This run uses the IHP SG13G2 PDK with a modified .lib file. The gates' delay, capacitance and power values were changed, so the results differ from those of the original IHP SG13G2. The other PDK files (.lef, .gds, wire RC) are unchanged.

File: src/rtl/spi_reg_ctrl.sv
// spi_reg_ctrl: turns spi_slave byte frames into simple register-bus reads and writes.
// Build option: define SPIREG_AUTOINC_EN to step reg_addr through bursts (default holds the command address).
module spi_reg_ctrl #(
  parameter int              SIZE     = 8,
  parameter logic [SIZE-1:0] CMD_RESP = '0
) (
  input  logic            clk,
  input  logic            rst,
  input  logic [SIZE-1:0] spi_data_mosi,
  input  logic            spi_data_valid,
  input  logic            spi_cs_d,
  output logic [SIZE-1:0] spi_data_miso,
  output logic [SIZE-2:0] reg_addr,
  output logic [SIZE-1:0] reg_wdata,
  output logic            reg_wr,
  output logic            reg_rd,
  input  logic [SIZE-1:0] reg_rdata,
  output logic            frame_active,
  output logic            frame_done,
  output logic [SIZE-1:0] frame_bytes
);

  localparam int AW = SIZE - 1;

  typedef enum logic [1:0] {
    IDLE  = 2'd0,
    CMD   = 2'd1,
    WRITE = 2'd2,
    READ  = 2'd3
  } state_t;

  state_t          state_reg;
  logic [SIZE-1:0] byte_cnt_reg;
  logic            capture_reg;
  logic [AW-1:0]   addr_next;
  logic [SIZE-1:0] byte_cnt_next;

`ifdef SPIREG_AUTOINC_EN
  assign addr_next = reg_addr + AW'(1);
`else
  assign addr_next = reg_addr;
`endif

  // Byte count sticks at all-ones instead of wrapping.
  assign byte_cnt_next = (byte_cnt_reg == {SIZE{1'b1}}) ? byte_cnt_reg
                                                        : byte_cnt_reg + SIZE'(1);

  always_ff @(posedge clk) begin
    if (rst) begin
      state_reg     <= IDLE;
      byte_cnt_reg  <= '0;
      capture_reg   <= 1'b0;
      spi_data_miso <= CMD_RESP;
      reg_addr      <= '0;
      reg_wdata     <= '0;
      reg_wr        <= 1'b0;
      reg_rd        <= 1'b0;
      frame_active  <= 1'b0;
      frame_done    <= 1'b0;
      frame_bytes   <= '0;
    end else begin
      reg_wr      <= 1'b0;
      reg_rd      <= 1'b0;
      frame_done  <= 1'b0;
      capture_reg <= reg_rd;

      // Write address moves only after the strobe cycle, so the strobe sees a stable address.
      if (reg_wr) begin
        reg_addr <= addr_next;
      end

      case (state_reg)
        IDLE: begin
          if (!spi_cs_d) begin
            state_reg     <= CMD;
            frame_active  <= 1'b1;
            byte_cnt_reg  <= '0;
            spi_data_miso <= CMD_RESP;
          end
        end

        default: begin
          if (spi_cs_d) begin
            // Close wins over a byte arriving in the same cycle.
            state_reg     <= IDLE;
            frame_active  <= 1'b0;
            spi_data_miso <= CMD_RESP;
            if (byte_cnt_reg != '0) begin
              frame_done  <= 1'b1;
              frame_bytes <= byte_cnt_reg;
            end
          end else begin
            if (capture_reg && state_reg == READ) begin
              spi_data_miso <= reg_rdata;
            end
            if (spi_data_valid) begin
              byte_cnt_reg <= byte_cnt_next;
              case (state_reg)
                CMD: begin
                  reg_addr <= spi_data_mosi[AW-1:0];
                  if (spi_data_mosi[SIZE-1]) begin
                    state_reg <= READ;
                    reg_rd    <= 1'b1;
                  end else begin
                    state_reg <= WRITE;
                  end
                end
                WRITE: begin
                  reg_wdata <= spi_data_mosi;
                  reg_wr    <= 1'b1;
                end
                READ: begin
                  // Dummy byte: prefetch the next register for the following byte slot.
                  reg_addr <= addr_next;
                  reg_rd   <= 1'b1;
                end
                default: begin
                  reg_rd <= 1'b0;
                end
              endcase
            end
          end
        end
      endcase
    end
  end

endmodule

File: config.mk
export PLATFORM = ihp-sg13g2
export DESIGN_NAME = spi_reg_ctrl
export DESIGN_NICKNAME = d
export VERILOG_FILES = /design/src/rtl/spi_reg_ctrl.sv
export SDC_FILE = /design/constraint.sdc
export NUM_CORES = 1
export LEC_CHECK = 0
export BUFFER_PORTS_ARGS = -buffer_cell sg13g2_buf_2
export CORE_MARGIN = 20
export CORE_UTILIZATION = 57
export CTS_CLUSTER_SIZE = 5
export DETAILED_ROUTE_END_ITERATION = 10
export HOLD_SLACK_MARGIN = 0.1
export LIB_FILES = /design/modified/sg13g2_stdcell_typ_1p20V_25C.lib
export PLACE_DENSITY_LB_ADDON = 0.3
export SLEW_MARGIN = 20
export SYNTH_ARGS = -nofsm -noshare
export SYNTH_HDL_FRONTEND = slang
export SYNTH_SLANG_ARGS = --single-unit
File: constraint.sdc
create_clock -name clk -period 1.9 [get_ports clk]
set_input_delay 0.095 -clock clk [delete_from_list [all_inputs] [get_ports clk]]
set_output_delay 0.095 -clock clk [all_outputs]
set_load 0.05 [all_outputs]
File: ihp-sg13g2_excerpts/config.mk
# Some lines of ihp-sg13g2/config.mk
# The design's config.mk overrides what is set with ?=.
export DONT_USE_CELLS += \
sg13g2_lgcp_1 \
sg13g2_sighold \
sg13g2_slgcp_1 \
sg13g2_dfrbp_2
export CORE_MARGIN ?= 17.5
export PLACE_DENSITY ?= 0.65
export MIN_ROUTING_LAYER    ?= Metal2
export MAX_ROUTING_LAYER    ?= Metal5
File: ihp-sg13g2_excerpts/tech.lef
# Some lines of ihp-sg13g2/lef/sg13g2_tech.lef
LAYER Metal2
  TYPE ROUTING ;
  DIRECTION VERTICAL ;
  PITCH 0.48 ;
  WIDTH 0.20 ;
END Metal2
LAYER Metal3
  TYPE ROUTING ;
  DIRECTION HORIZONTAL ;
  PITCH 0.42 ;
  WIDTH 0.20 ;
END Metal3
LAYER Metal4
  TYPE ROUTING ;
  DIRECTION VERTICAL ;
  PITCH 0.48 ;
  WIDTH 0.20 ;
END Metal4
LAYER Metal5
  TYPE ROUTING ;
  DIRECTION HORIZONTAL ;
  PITCH 0.42 ;
  WIDTH 0.20 ;
END Metal5
# Some lines of ihp-sg13g2/lef/sg13g2_stdcell.lef
SITE CoreSite
  CLASS CORE ;
  SIZE 0.48 BY 3.78 ;
END CoreSite
File: ihp-sg13g2_excerpts/setRC.tcl
# Some lines of ihp-sg13g2/setRC.tcl
# Resistance in kohm and capacitance in pF, per um of wire. Final timing uses extracted values instead.
set_layer_rc -layer Metal2 -resistance 2.53519E-03 -capacitance 1.69121E-04
set_layer_rc -layer Metal3 -resistance 1.54329E-03 -capacitance 1.82832E-04
set_layer_rc -layer Metal4 -resistance 6.31424E-04 -capacitance 1.66454E-04
set_layer_rc -layer Metal5 -resistance 6.84051E-04 -capacitance 8.57431E-05
set_wire_rc -signal -resistance 2.07259E-03 -capacitance 1.73072E-04
set_wire_rc -clock -resistance 2.48603E-03 -capacitance 1.44812E-04
File: ihp-sg13g2_excerpts/modified/cells.lib
/* modified .lib: these are not the original PDK's values */
/* Excerpt of the modified library that the flow read. Cells: for some kinds of gate, the type with
   the most total area after synthesis of run 1. Some cells of the worst setup path after synthesis
   of run 1 are included. Some of that path's arcs have their delay table, with only the index
   points near the path's slews and loads. Where several tables fit an arc's edges, the slowest sets
   its delay; tables that set no delay on this path are left out. Further tables are examples, with
   their first few index points only. Everything else is left out. */
/* /design/modified/sg13g2_stdcell_typ_1p20V_25C.lib (modified) */
library (sg13g2_stdcell_typ_1p20V_25C) {
  delay_model : table_lookup;
  capacitive_load_unit (1,pf);
  leakage_power_unit : "1pW";
  time_unit : "1ns";
  voltage_unit : "1V";
  input_threshold_pct_fall : 50;
  input_threshold_pct_rise : 50;
  nom_voltage : 1.2;
  output_threshold_pct_fall : 50;
  output_threshold_pct_rise : 50;
  slew_lower_threshold_pct_fall : 20;
  slew_lower_threshold_pct_rise : 20;
  slew_upper_threshold_pct_fall : 80;
  slew_upper_threshold_pct_rise : 80;
  power_lut_template (POWER_7x7ds1) {
    variable_1 : input_transition_time;
    variable_2 : total_output_net_capacitance;
  }
  lu_table_template (TIMING_DELAY_7x7ds1) {
    variable_1 : input_net_transition;
    variable_2 : total_output_net_capacitance;
  }
  power_lut_template (passive_POWER_7x1ds1) {
    variable_1 : input_transition_time;
  }
  cell (sg13g2_a21o_1) {
    area : 12.7008;
    pin (X) {
      direction : "output";
      function : "((A1*A2)+B1)";
      timing () {
        related_pin : "A1";
        timing_sense : positive_unate;
        timing_type : combinational;
        when : "!B1";
        cell_rise (TIMING_DELAY_7x7ds1) {
          index_1 ("0.0966, 0.174, 0.3294");
          index_2 ("0.001, 0.0234");
          values ( \
            "0.104979, 0.168713", \
            "0.12786, 0.192605", \
            "0.161563, 0.22754" \
          );
        }
      }
    }
    pin (A1) {
      direction : "input";
      capacitance : 0.00312522;
      rise_capacitance : 0.00311648;
      fall_capacitance : 0.00313397;
    }
    pin (A2) {
      direction : "input";
      capacitance : 0.00322844;
      rise_capacitance : 0.0032791;
      fall_capacitance : 0.00317777;
    }
    pin (B1) {
      direction : "input";
      capacitance : 0.00302637;
      rise_capacitance : 0.00310035;
      fall_capacitance : 0.00295241;
    }
  }
  cell (sg13g2_a21oi_1) {
    area : 9.072;
    cell_leakage_power : 99.595;
    pin (Y) {
      direction : "output";
      function : "!((A1*A2)+B1)";
      internal_power () {
        related_pin : "B1";
        rise_power (POWER_7x7ds1) {
          index_1 ("0.0186, 0.0966, 0.174");
          index_2 ("0.001, 0.0234");
          values ( \
            "0.00200635, 0.00240666", \
            "0.00195317, 0.00218401", \
            "0.00209094, 0.00211552" \
          );
        }
      }
    }
    pin (A1) {
      direction : "input";
      capacitance : 0.00346601;
      rise_capacitance : 0.00343381;
      fall_capacitance : 0.00349821;
    }
    pin (A2) {
      direction : "input";
      capacitance : 0.00350691;
      rise_capacitance : 0.00356019;
      fall_capacitance : 0.00345363;
    }
    pin (B1) {
      direction : "input";
      capacitance : 0.00331003;
      rise_capacitance : 0.00339112;
      fall_capacitance : 0.00322896;
    }
  }
  cell (sg13g2_and4_1) {
    area : 14.5152;
    cell_leakage_power : 97.2218;
    pin (X) {
      direction : "output";
      function : "(A*B*C*D)";
      timing () {
        related_pin : "A";
        timing_sense : positive_unate;
        timing_type : combinational;
        cell_rise (TIMING_DELAY_7x7ds1) {
          index_1 ("0.0186, 0.0966, 0.174");
          index_2 ("0.001, 0.0234, 0.039");
          values ( \
            "0.0910264, 0.15732, 0.193774", \
            "0.115088, 0.18193, 0.21832", \
            "0.13474, 0.202316, 0.238948" \
          );
        }
      }
    }
    pin (A) {
      direction : "input";
      capacitance : 0.00229868;
      rise_capacitance : 0.00228571;
      fall_capacitance : 0.00231165;
    }
    pin (B) {
      direction : "input";
      capacitance : 0.00242092;
      rise_capacitance : 0.00245435;
      fall_capacitance : 0.00238747;
    }
    pin (C) {
      direction : "input";
      capacitance : 0.00241645;
      rise_capacitance : 0.00245892;
      fall_capacitance : 0.00237399;
    }
    pin (D) {
      direction : "input";
      capacitance : 0.00242418;
      rise_capacitance : 0.0024758;
      fall_capacitance : 0.00237254;
    }
  }
  cell (sg13g2_buf_1) {
    area : 7.2576;
    cell_leakage_power : 60.6744;
    pin (X) {
      direction : "output";
      function : "A";
    }
    pin (A) {
      direction : "input";
      capacitance : 0.00264817;
      rise_capacitance : 0.00268249;
      fall_capacitance : 0.00261384;
    }
  }
  cell (sg13g2_buf_4) {
    area : 14.5152;
    pin (X) {
      direction : "output";
      function : "A";
      timing () {
        related_pin : "A";
        timing_sense : positive_unate;
        timing_type : combinational;
        cell_rise (TIMING_DELAY_7x7ds1) {
          index_1 ("0.0186, 0.0966");
          index_2 ("0.001, 0.0936, 0.156");
          values ( \
            "0.0425176, 0.0878832, 0.114296", \
            "0.0675372, 0.113612, 0.139888" \
          );
        }
      }
    }
    pin (A) {
      direction : "input";
      capacitance : 0.00433152;
      rise_capacitance : 0.00451526;
      fall_capacitance : 0.00414778;
    }
  }
  cell (sg13g2_dfrbpq_1) {
    area : 48.9888;
    cell_leakage_power : 342.046;
    pin (Q) {
      direction : "output";
      function : "IQ";
      timing () {
        related_pin : "CLK";
        timing_sense : non_unate;
        timing_type : rising_edge;
        cell_fall (TIMING_DELAY_7x7ds1) {
          index_1 ("0.0186, 0.0966");
          index_2 ("0.0234, 0.039");
          values ( \
            "0.192389, 0.224233", \
            "0.227105, 0.259075" \
          );
        }
      }
    }
    pin (CLK) {
      direction : "input";
      capacitance : 0.00285277;
      rise_capacitance : 0.00305843;
      fall_capacitance : 0.00261283;
      internal_power () {
        rise_power (passive_POWER_7x1ds1) {
          index_1 ("0.0186, 0.0966");
          values ( \
            "0.00773276, 0.00746235" \
          );
        }
      }
    }
    pin (D) {
      direction : "input";
      capacitance : 0.00146221;
      rise_capacitance : 0.00145182;
      fall_capacitance : 0.00147261;
    }
    pin (RESET_B) {
      direction : "input";
      capacitance : 0.00523926;
      rise_capacitance : 0.00524949;
      fall_capacitance : 0.00523073;
    }
    ff (IQ,IQN) {
      clear : "RESET_B'";
      clocked_on : "CLK";
      next_state : "D";
    }
  }
  cell (sg13g2_inv_1) {
    area : 5.4432;
    cell_leakage_power : 45.3623;
    pin (Y) {
      direction : "output";
      function : "!(A)";
      timing () {
        related_pin : "A";
        timing_sense : negative_unate;
        timing_type : combinational;
        cell_rise (TIMING_DELAY_7x7ds1) {
          index_1 ("0.0186, 0.0966, 0.174");
          index_2 ("0.001, 0.0234");
          values ( \
            "0.0160405, 0.0662196", \
            "0.0310701, 0.0993556", \
            "0.0385783, 0.125603" \
          );
        }
      }
    }
    pin (A) {
      direction : "input";
      capacitance : 0.00384238;
      rise_capacitance : 0.00391173;
      fall_capacitance : 0.00377305;
    }
  }
  cell (sg13g2_mux2_1) {
    area : 18.144;
    cell_leakage_power : 128.096;
    pin (X) {
      direction : "output";
      function : "(!S*A0)+(S*A1)";
      timing () {
        related_pin : "A0";
        timing_sense : positive_unate;
        timing_type : combinational;
        cell_rise (TIMING_DELAY_7x7ds1) {
          index_1 ("0.0186, 0.0966");
          index_2 ("0.001, 0.0234, 0.039");
          values ( \
            "0.0536561, 0.101618, 0.131766", \
            "0.0777754, 0.125964, 0.156177" \
          );
        }
      }
    }
    pin (A0) {
      direction : "input";
      capacitance : 0.00272494;
      rise_capacitance : 0.00276655;
      fall_capacitance : 0.00268332;
    }
    pin (A1) {
      direction : "input";
      capacitance : 0.00282692;
      rise_capacitance : 0.00286836;
      fall_capacitance : 0.00278547;
    }
    pin (S) {
      direction : "input";
      capacitance : 0.0049493;
      rise_capacitance : 0.00499466;
      fall_capacitance : 0.00490395;
    }
  }
  cell (sg13g2_nand2_1) {
    area : 7.2576;
    cell_leakage_power : 51.1847;
    pin (Y) {
      direction : "output";
      function : "!(A*B)";
      timing () {
        related_pin : "B";
        timing_sense : negative_unate;
        timing_type : combinational;
        cell_fall (TIMING_DELAY_7x7ds1) {
          index_1 ("0.0186, 0.0966");
          index_2 ("0.001, 0.0234, 0.039");
          values ( \
            "0.0199847, 0.0730598, 0.10936", \
            "0.0340258, 0.0940842, 0.130831" \
          );
        }
      }
      internal_power () {
        related_pin : "B";
        rise_power (POWER_7x7ds1) {
          index_1 ("0.0186, 0.0966, 0.174");
          index_2 ("0.001, 0.0234, 0.039");
          values ( \
            "0.00205242, 0.00220766, 0.00218169", \
            "0.00189191, 0.00206443, 0.00206989", \
            "0.00201432, 0.00199954, 0.00203859" \
          );
        }
      }
    }
    pin (A) {
      direction : "input";
      capacitance : 0.00395372;
      rise_capacitance : 0.00401087;
      fall_capacitance : 0.00389658;
    }
    pin (B) {
      direction : "input";
      capacitance : 0.00408002;
      rise_capacitance : 0.00424156;
      fall_capacitance : 0.00391847;
    }
  }
  cell (sg13g2_nor2_1) {
    area : 7.2576;
    cell_leakage_power : 67.9973;
    pin (Y) {
      direction : "output";
      function : "!(A+B)";
    }
    pin (A) {
      direction : "input";
      capacitance : 0.00422655;
      rise_capacitance : 0.00418693;
      fall_capacitance : 0.00426616;
    }
    pin (B) {
      direction : "input";
      capacitance : 0.00405749;
      rise_capacitance : 0.00415995;
      fall_capacitance : 0.00395502;
    }
  }
  cell (sg13g2_nor4_2) {
    area : 21.7728;
    pin (Y) {
      direction : "output";
      function : "!(A+B+C+D)";
      timing () {
        related_pin : "A";
        timing_sense : negative_unate;
        timing_type : combinational;
        cell_rise (TIMING_DELAY_7x7ds1) {
          index_1 ("0.0966, 0.174");
          index_2 ("0.001, 0.0468");
          values ( \
            "0.105228, 0.317332", \
            "0.118052, 0.332374" \
          );
        }
      }
    }
    pin (A) {
      direction : "input";
      capacitance : 0.00800484;
      rise_capacitance : 0.00791237;
      fall_capacitance : 0.00809731;
    }
    pin (B) {
      direction : "input";
      capacitance : 0.00794685;
      rise_capacitance : 0.00792274;
      fall_capacitance : 0.00797096;
    }
    pin (C) {
      direction : "input";
      capacitance : 0.00788416;
      rise_capacitance : 0.00792321;
      fall_capacitance : 0.00784512;
    }
    pin (D) {
      direction : "input";
      capacitance : 0.00769222;
      rise_capacitance : 0.00794897;
      fall_capacitance : 0.00743547;
    }
  }
  cell (sg13g2_o21ai_1) {
    area : 9.072;
    cell_leakage_power : 102.578;
    pin (Y) {
      direction : "output";
      function : "!((A1+A2)*B1)";
      timing () {
        related_pin : "A1";
        timing_sense : negative_unate;
        timing_type : combinational;
        cell_rise (TIMING_DELAY_7x7ds1) {
          index_1 ("0.0186, 0.0966");
          index_2 ("0.001, 0.0234, 0.039");
          values ( \
            "0.046789, 0.156539, 0.231689", \
            "0.0667438, 0.179222, 0.25457" \
          );
        }
      }
    }
    pin (A1) {
      direction : "input";
      capacitance : 0.00316926;
      rise_capacitance : 0.00325633;
      fall_capacitance : 0.00308218;
    }
    pin (A2) {
      direction : "input";
      capacitance : 0.00314016;
      rise_capacitance : 0.00331589;
      fall_capacitance : 0.00296444;
    }
    pin (B1) {
      direction : "input";
      capacitance : 0.00301705;
      rise_capacitance : 0.00310164;
      fall_capacitance : 0.00293246;
    }
  }
  cell (sg13g2_or2_1) {
    area : 9.072;
    cell_leakage_power : 82.7244;
    pin (X) {
      direction : "output";
      function : "(A+B)";
      timing () {
        related_pin : "A";
        timing_sense : positive_unate;
        timing_type : combinational;
        cell_rise (TIMING_DELAY_7x7ds1) {
          index_1 ("0.0186, 0.0966, 0.174");
          index_2 ("0.001, 0.0234, 0.039");
          values ( \
            "0.037202, 0.0807451, 0.109411", \
            "0.0617301, 0.105618, 0.134319", \
            "0.077548, 0.12201, 0.150684" \
          );
        }
      }
    }
    pin (A) {
      direction : "input";
      capacitance : 0.00323406;
      rise_capacitance : 0.00322168;
      fall_capacitance : 0.00324643;
    }
    pin (B) {
      direction : "input";
      capacitance : 0.00300923;
      rise_capacitance : 0.00307714;
      fall_capacitance : 0.0029413;
    }
  }
  cell (sg13g2_tiehi) {
    area : 7.2576;
    cell_leakage_power : 58.0661;
    pin (L_HI) {
      direction : "output";
      function : "1";
    }
  }
}
Results with the modified .lib:
## Word-level counts from Yosys, hierarchy flattened

Index checks and enable logic that the tools add are counted.

- Multiplexer cells: 25
- Bitwise gates (word level): 3
- Equal/unequal tests: 6
- Reduce and logical (&&, ||, !) cells: 17
- Add/sub/neg operators: 1

Operator list:

| kind | count |
|---|---|
| two-way mux 8 bit | 8 |
| two-way mux 7 bit | 4 |
| two-way mux 2 bit | 5 |
| AND reduction 3 bit | 3 |
| nonzero test 3 bit | 3 |
| adder 8 x 1 -> 8 bit, second input constant | 1 |
| equality test 8 bit, second input constant | 1 |
| AND reduction 4 bit | 2 |
| nonzero test 8 bit | 1 |
| two-way mux 1 bit | 7 |
| equality test 2 bit, second input constant | 2 |
| AND reduction 2 bit | 2 |
| nonzero test 2 bit | 2 |
| OR reduction 4 bit | 1 |
| inverter 1 bit | 3 |
| OR reduction 3 bit | 1 |
| equality test 2 x 1 -> 1 bit, second input constant | 1 |
| logical NOT 2 bit | 1 |
| != test 2 x 1 -> 1 bit, second input constant | 1 |
| != test 2 bit, second input constant | 1 |
| one-hot mux 1 bit (2 select lines) | 1 |
| logical AND 1 bit | 1 |

- Logic and storage cells: 63
- Output and inout port bits: 35
- Input bits: 20
- Bits in registers: 46

## Depth between registers and ports, before layout

Gate-level depths: netlist of run 1.

- Word-level depth: 5
- Gate-level depth with buffers: 6
- Gate-level depth less buffers: 4

## Worst setup path after synthesis of run 1

Ideal clock, no wire load.

- Path type: register to register
- Start point: register byte_cnt_reg[3]
- End point: register frame_bytes[3]
- Library setup time: 0.113 ns
- Path slack: 1.167 ns
- Arrival time: 0.620 ns
- Cell stages (with the launch flop): 6
- Period minus slack after synthesis: 0.733 ns
- Cells stage by stage: dfrbpq_1 > nor4_2 > a21o_1 > buf_4 > nand2_1 > a21oi_1

- Word-level cells in the longest chain between the ends: 2

RTL lines:

| what | line | text |
|---|---|---|
| start, declared | 33 | `logic [SIZE-1:0] byte_cnt_reg;` |
| start signal, assigned | 97 | `byte_cnt_reg <= byte_cnt_next;` |
| nonzero test 8 bit | 88 | `if (byte_cnt_reg != '0) begin` |
| AND reduction 3 bit (no source line) | - |  |
| end signal, assigned | 90 | `frame_bytes <= byte_cnt_reg;` |
| end, declared | 20 | `output logic [SIZE-1:0] frame_bytes` |

Several ways; a longest one is shown, not always the timed one.
A chain may end at the register's enable or synchronous reset.

## Worst setup path after layout of run 1

- Start point: register state_reg[0]
- End point: register spi_data_miso[1]

- Word-level cells in the longest chain between the ends: 4
- Elaborated cells between the ends (all ways): 7
- Those cells by class: 2 x eq/ne; 1 x mux; 4 x reduce/logical

RTL lines:

| what | line | text |
|---|---|---|
| start, declared | 32 | `state_t state_reg;` |
| start signal, assigned | 50 | `state_reg <= IDLE;` |
| start signal, assigned | 75 | `state_reg <= CMD;` |
| start signal, assigned | 85 | `state_reg <= IDLE;` |
| equality test 2 bit | - |  |
| logical AND 1 bit | 93 | `if (capture_reg && state_reg == READ) begin` |
| nonzero test 3 bit (no source line) | - |  |
| AND reduction 2 bit (no source line) | - |  |
| end signal, assigned | 94 | `spi_data_miso <= reg_rdata;` |
| end, declared | 12 | `output logic [SIZE-1:0] spi_data_miso,` |

Several ways; a longest one is shown, not always the timed one.

## Cells and area after synthesis of run 1, for the excerpt's cell types

Cells by type:

| library cell | count | area (um^2) |
|---|---|---|
| dfrbpq_1 | 46 | 2,253.5 |
| nand2_1 | 40 | 290.3 |
| a21oi_1 | 31 | 281.2 |
| nor2_1 | 16 | 116.1 |
| o21ai_1 | 10 | 90.7 |
| and4_1 | 4 | 58.1 |
| buf_1 | 8 | 58.1 |
| nor4_2 | 2 | 43.5 |
| buf_4 | 2 | 29.0 |
| or2_1 | 3 | 27.2 |
| a21o_1 | 2 | 25.4 |
| inv_1 | 4 | 21.8 |
| mux2_1 | 1 | 18.1 |
| tiehi | 1 | 7.3 |
| types not in the excerpt (17) | 44 | 520.4 |
| total | 214 | 3,840.8 |

## Cell delays on the worst setup path before layout of run 1

Ideal clock, no wire load.

- Path type: register to register
- Launch clock arrival: 0.0000 ns

Arcs:

| library cell | timing arc | edge in and out | input slew (ns) | fanout | output load (pF) | cell delay (ns) |
|---|---|---|---|---|---|---|
| dfrbpq_1 | CLK to Q | rise to fall | 0.0000 | 8 | 0.0327 | 0.2031 |
| nor4_2 | A to Y | fall to rise | 0.0978 | 2 | 0.0097 | 0.1459 |
| a21o_1 | A1 to X | rise to rise | 0.1126 | 1 | 0.0045 | 0.1198 |
| buf_4 | A to X | rise to rise | 0.0326 | 9 | 0.0381 | 0.0652 |
| nand2_1 | B to Y | rise to fall | 0.0328 | 1 | 0.0034 | 0.0285 |
| a21oi_1 | A2 to Y | fall to rise | 0.0365 | 1 | 0.0014 | 0.0577 |

- Arrival time: 0.6201 ns
- Data required time: 1.7867 ns
- Path slack: 1.1665 ns

Results with the modified .lib:
==> results of run 1 <==
cell usage after synthesis, types with 3 or more instances:
cell,instances
a21oi_1,31
a22oi_1,8
and2_1,5
and4_1,4
buf_1,8
dfrbpq_1,46
inv_1,4
nand2_1,40
nor2_1,16
nor2b_2,3
nor3_1,8
o21ai_1,10
or2_1,3
layout make-up:
| class | instances | share of cell area |
|---|---|---|
| clock buffers | 11 | 0.0306 |
| inverters | 4 | 0.00447 |
| multi-input cells | 149 | 0.284 |
| flip-flops and latches | 46 | 0.463 |
| tie cells | 46 | 0.0686 |
| repair buffers | 75 | 0.149 |
per-stage QoR:
step / instance area, um2 / instances
floorplan: 4170 / 259
global placement: 4570 / 311
detailed placement: 4570 / 311
CTS: 4850 / 330
global route: 4870 / 331
finish: 4870 / 331
metal layers:
metal	global-route usage	vias to the layer above
Metal1	-	959
Metal2	0.192	745
Metal3	0.0933	31
Metal4	0	0
Metal5	0	-
what timing repair did:
action | in CTS | in global routing
hold buffers | 8 | 1
setup buffers | 0 | 0
resized for setup | 0 | 0
endpoints found under the hold margin | 12 | 1
power by group:
group | total, mW | internal, mW | switching (mW)
clock | 0.440 | 0.232 | 0.208
combinational | 0.102 | 0.0400 | 0.0617
sequential | 0.930 | 0.926 | 0.00400
total | 1.47 | 1.20 | 0.274
how the worst max path moves through the flow:
stage                            end  slack [ns]  cells after the start
global route        spi_data_miso[6]        0.71                      5
CTS                 spi_data_miso[6]        0.82                      5
floorplan             frame_bytes[3]        1.17                      5
finish              spi_data_miso[1]        0.81                      5
detailed placement  spi_data_miso[6]        0.83                      5
global placement    spi_data_miso[2]        0.89                      5
worst max-delay path, stage by stage (launching register included):
cell	delay (ns)
dfrbpq_1	0.17
buf_1	0.10
nor2_1	0.05
a221oi_1	0.44
a22oi_1	0.15
nor2_1	0.06
cells by family after synthesis:
group,Yosys count
other cells,1
flops,46
mux,1
compound gates,54
simple gates,94
buf+inv,18
==> impl_metrics.ini, run 1 <==
[outcome]
status = finished clean

[final_layout]
layout_commonest_cell = buf_2
area_delta_synth_final_pct = 26.7
final_core_util = 0.751
diodes = 0
multi_input_area_um2 = 1380
n_fill_cell = 285
nNetsFinal = 351
final_cell_mix = 56 x buf_2, 46 x dfrbpq_1, 46 x tiehi
layout-drive-gt1-share = 0.227
regArea_um2 = 2250

[route]
ant_nets = 0
top_layer = Metal4
drtPass1Iterations = 4
wl_metal2_um = 4080
via_count = 1735
route.metal4.wl_um = 147
drt_iter0_markers = 115
wl_metal3_um = 2860
vias_per_cell = 5.24
totalWireLength_um = 7090
drc_errors = 0
wire_per_inst_um = 21.4

[sta]
finalCriticalPeriod_ns = 1.09
timing.hold.ws_ns = 0.126
setup_viol = 0
drv_fanout = 0
rsz0062_at_grt = false
slew_violations = 0
finalCritPeriodShare = 0.573
worst_pin_slew_ns = 0.512
fmax_ghz = 0.919
finalSetupTns_ns = 0
hold_violations = 0
final.setup_skew_ns = 0.00221
worst_slack_ns = 0.812
slew_headroom = 0.796

[worst_setup_path]
reg2regPathDepth = 5
cp_max_fo = 8
reg2reg_to = spi_data_miso[1]
crit_start = state_reg[0]
worst-setup-path-type = reg2reg
start_kind = flop
r2r-start = state_reg[0]
required_ns = 1.92
r2r_slack_ns = 0.81
worstPathArrival_ns = 1.11
end_kind = flop

[floorplan]
tap_cells = 0
core_area_um2 = 6480
start_util = 0.593
die_area_um2 = 14900
die_h_um = 122
die_w_um = 122
placementRows = 21
io_pins = 55

[power_and_ir_drop]
power_density_nw_per_um2 = 303
total_power_mw = 1.47
ir_drop_mv = 4.28
p_leak_nw = 109

[synthesis]
ys_types = 31
muxShareOfSynthArea = 0.00472
ys_warn_count = 1
synth_top_area_share = 0.587
synthSimpleGateAreaFrac = 0.218
synth.avg_cell_area_um2 = 17.9
ys.flop_type = dfrbpq_1
seq_area_frac_synth = 0.587
syn_area_um2 = 3840
yosys.area.top_type = dfrbpq_1
synth_comb_area_leader = simple AND/OR/NAND/NOR gates
ys_seq_elements = 46
synth_compound_area_frac = 0.137
synth_xor_area_frac = 0
ys_top_cells_by_area = dfrbpq_1 59%, nand2_1 7.6%, a21oi_1 7.3%
netlist_instances = 214

[clock_network]
cts_tree = done
cts-root-buf = buf_4
clockBufferDepth = 2
numCtsBuffers = 9
htreeDepth = 3
clock_sinks = 46
clk_pin_slew_ns = 0.03
clock_latency_ns = 0.13

[grt]
grt_usage = 0.0683
antenna_found_initial = 0
grt-ovfl-total = 0
grt_max_degree = 9
grt_pass1_vias = 1719
grt_pass1_wl_um = 11000

[min_path]
hold_start = reg_rdata[0]
hold_path.class = in2reg
min_to = spi_data_miso[0]
worstHoldPathCells = 3

[placed_design]
io_buffers = 54
gp_congestion = 0.507
hpwl_um = 5600
pre_cts_slack_ns = 0.827

[run]
maxCapViolCount = 0
Note: power is estimated with default switching activity, not from simulation.
==> inputs of run 2 (changes only) <==
CORE_UTILIZATION = 48   (was 57)
clock period = 0.95 ns   (was 1.9 ns; I/O delays follow)
Results with the modified .lib:
==> impl_metrics.ini, run 2 (synthesis results as in run 1) <==
[outcome]
status = finished clean

[clock_network]
cts_tree = done
numCtsBuffers = 9
clockBufferDepth = 2
cts-root-buf = buf_4
clk_pin_slew_ns = 0.03
clock_latency_ns = 0.13
htreeDepth = 3
clock_sinks = 46

[final_layout]
layout_commonest_cell = buf_2
final_area_um2 = 5020
final_cell_mix = 56 x buf_2, 46 x dfrbpq_1, 46 x tiehi
diodes = 0
nNetsFinal = 362
layout-drive-gt1-share = 0.219
area_delta_synth_final_pct = 30.7
fin_cells = 342

[floorplan]
start_util = 0.517
die_area_um2 = 16800
die_w_um = 129
core_area_um2 = 7420
io_pins = 55
tap_cells = 0
placementRows = 22
die_h_um = 129

[worst_setup_path]
start_kind = flop
cp_max_fo = 7
cp_slowest_stage_delay_ns = 0.22
end_kind = flop
path_buf_inv = 1
cp_slowest_cell = dfrbpq_1
required_ns = 0.97
path_cells = nor4_2, a21o_1, buf_1, nand2_1, a21oi_1
crit_family = compound AO/OA/AOI/OAI gates
worstPathArrival_ns = 0.89
worst-setup-path-type = reg2reg

[route]
drc_errors = 0
ant_nets = 0
vias_per_cell = 5.30
drtPass1Iterations = 4
totalWireLength_um = 7500
wire_per_inst_um = 21.9
drt_iter0_markers = 71
via_count = 1813

[placed_design]
io_buffers = 54
gp_congestion = 0.502
hpwl_um = 5760
dpl.cell_count = 314
place_area_um2 = 4590

[sta]
rsz0062_at_grt = false
worst_pin_slew_ns = 0.181
timing.hold.ws_ns = 0.116
hold_violations = 0
finalSetupTns_ns = 0
drv_fanout = 0
slew_headroom = 0.928
finalCriticalPeriod_ns = 0.871
fmax_ghz = 1.15
finalCritPeriodShare = 0.917
final.setup_skew_ns = 0.00324
setup_viol = 0
slew_violations = 0

[min_path]
hold_path.class = in2reg

[grt]
grt_pass1_wl_um = 11800
grt_pass1_vias = 1904
grt_usage = 0.0655
antenna_found_initial = 0
grt_max_degree = 9
grt-ovfl-total = 0

[run]
maxCapViolCount = 0

[power_and_ir_drop]
ir_drop_mv = 9.39
power_density_nw_per_um2 = 594
p_leak_nw = 155
run 2: area by class of cell:
type | count | area (um2)
clock buffers | 11 | 149
fillers | 375 | 2410
inverters | 4 | 21.8
multi-input cells | 149 | 1380
flip-flops and latches | 46 | 2250
tie cells | 46 | 334
repair buffers | 86 | 876
run 2: power by group:
group | internal [mW] | switching, mW
combinational | 0.103 | 0.124
clock | 0.465 | 0.428
sequential | 1.85 | 0.0111
run 2: final timing paths:
path / from / to / slack, ns / cells after the start
setup reg to reg: byte_cnt_reg[4] / frame_bytes[2] / 0.08 / 5
hold / removal: spi_data_valid / state_reg[1] / 0.12 / 3
hold reg to reg: reg_rd / capture_reg / 0.26 / 1
setup / recovery: byte_cnt_reg[4] / frame_bytes[2] / 0.08 / 5
run 2: metal layers:
| layer | track usage | routed length (um) | up-vias | share of wire |
|---|---|---|---|---|
| Metal3 | 0.0929 | 3040 | 30 | 0.41 |
| Metal1 | - | - | 978 | - |
| Metal4 | 0.00375 | 188 | 2 | 0.025 |
| Metal5 | 0 | 24 | - | 0.0032 |
| Metal2 | 0.176 | 4240 | 803 | 0.57 |
run 2: worst min-delay path, delay by kind of cell:
kind            cells  cell delay [ns]
compound gates      1             0.09
buf+inv             1             0.05
simple gates        1             0.03
run 2: metrics by stage:
stage                     power [mW]  setup slack (ns)  utilization
after floorplan                 2.00             0.217            -
after global placement          2.05             0.126        0.619
after detailed placement        2.05            0.0878        0.619
after CTS                       3.00            0.0804        0.676
after global routing            3.10            0.0190        0.676
final                           2.98            0.0786        0.676
run 2: repair_timing:
| action | 4_1_cts | 5_1_grt |
|---|---|---|
| hold buffers | 17 | 0 |
| setup buffers | 0 | 0 |
| endpoints found under the hold margin | 25 | 0 |
| gates resized for setup | 0 | 0 |
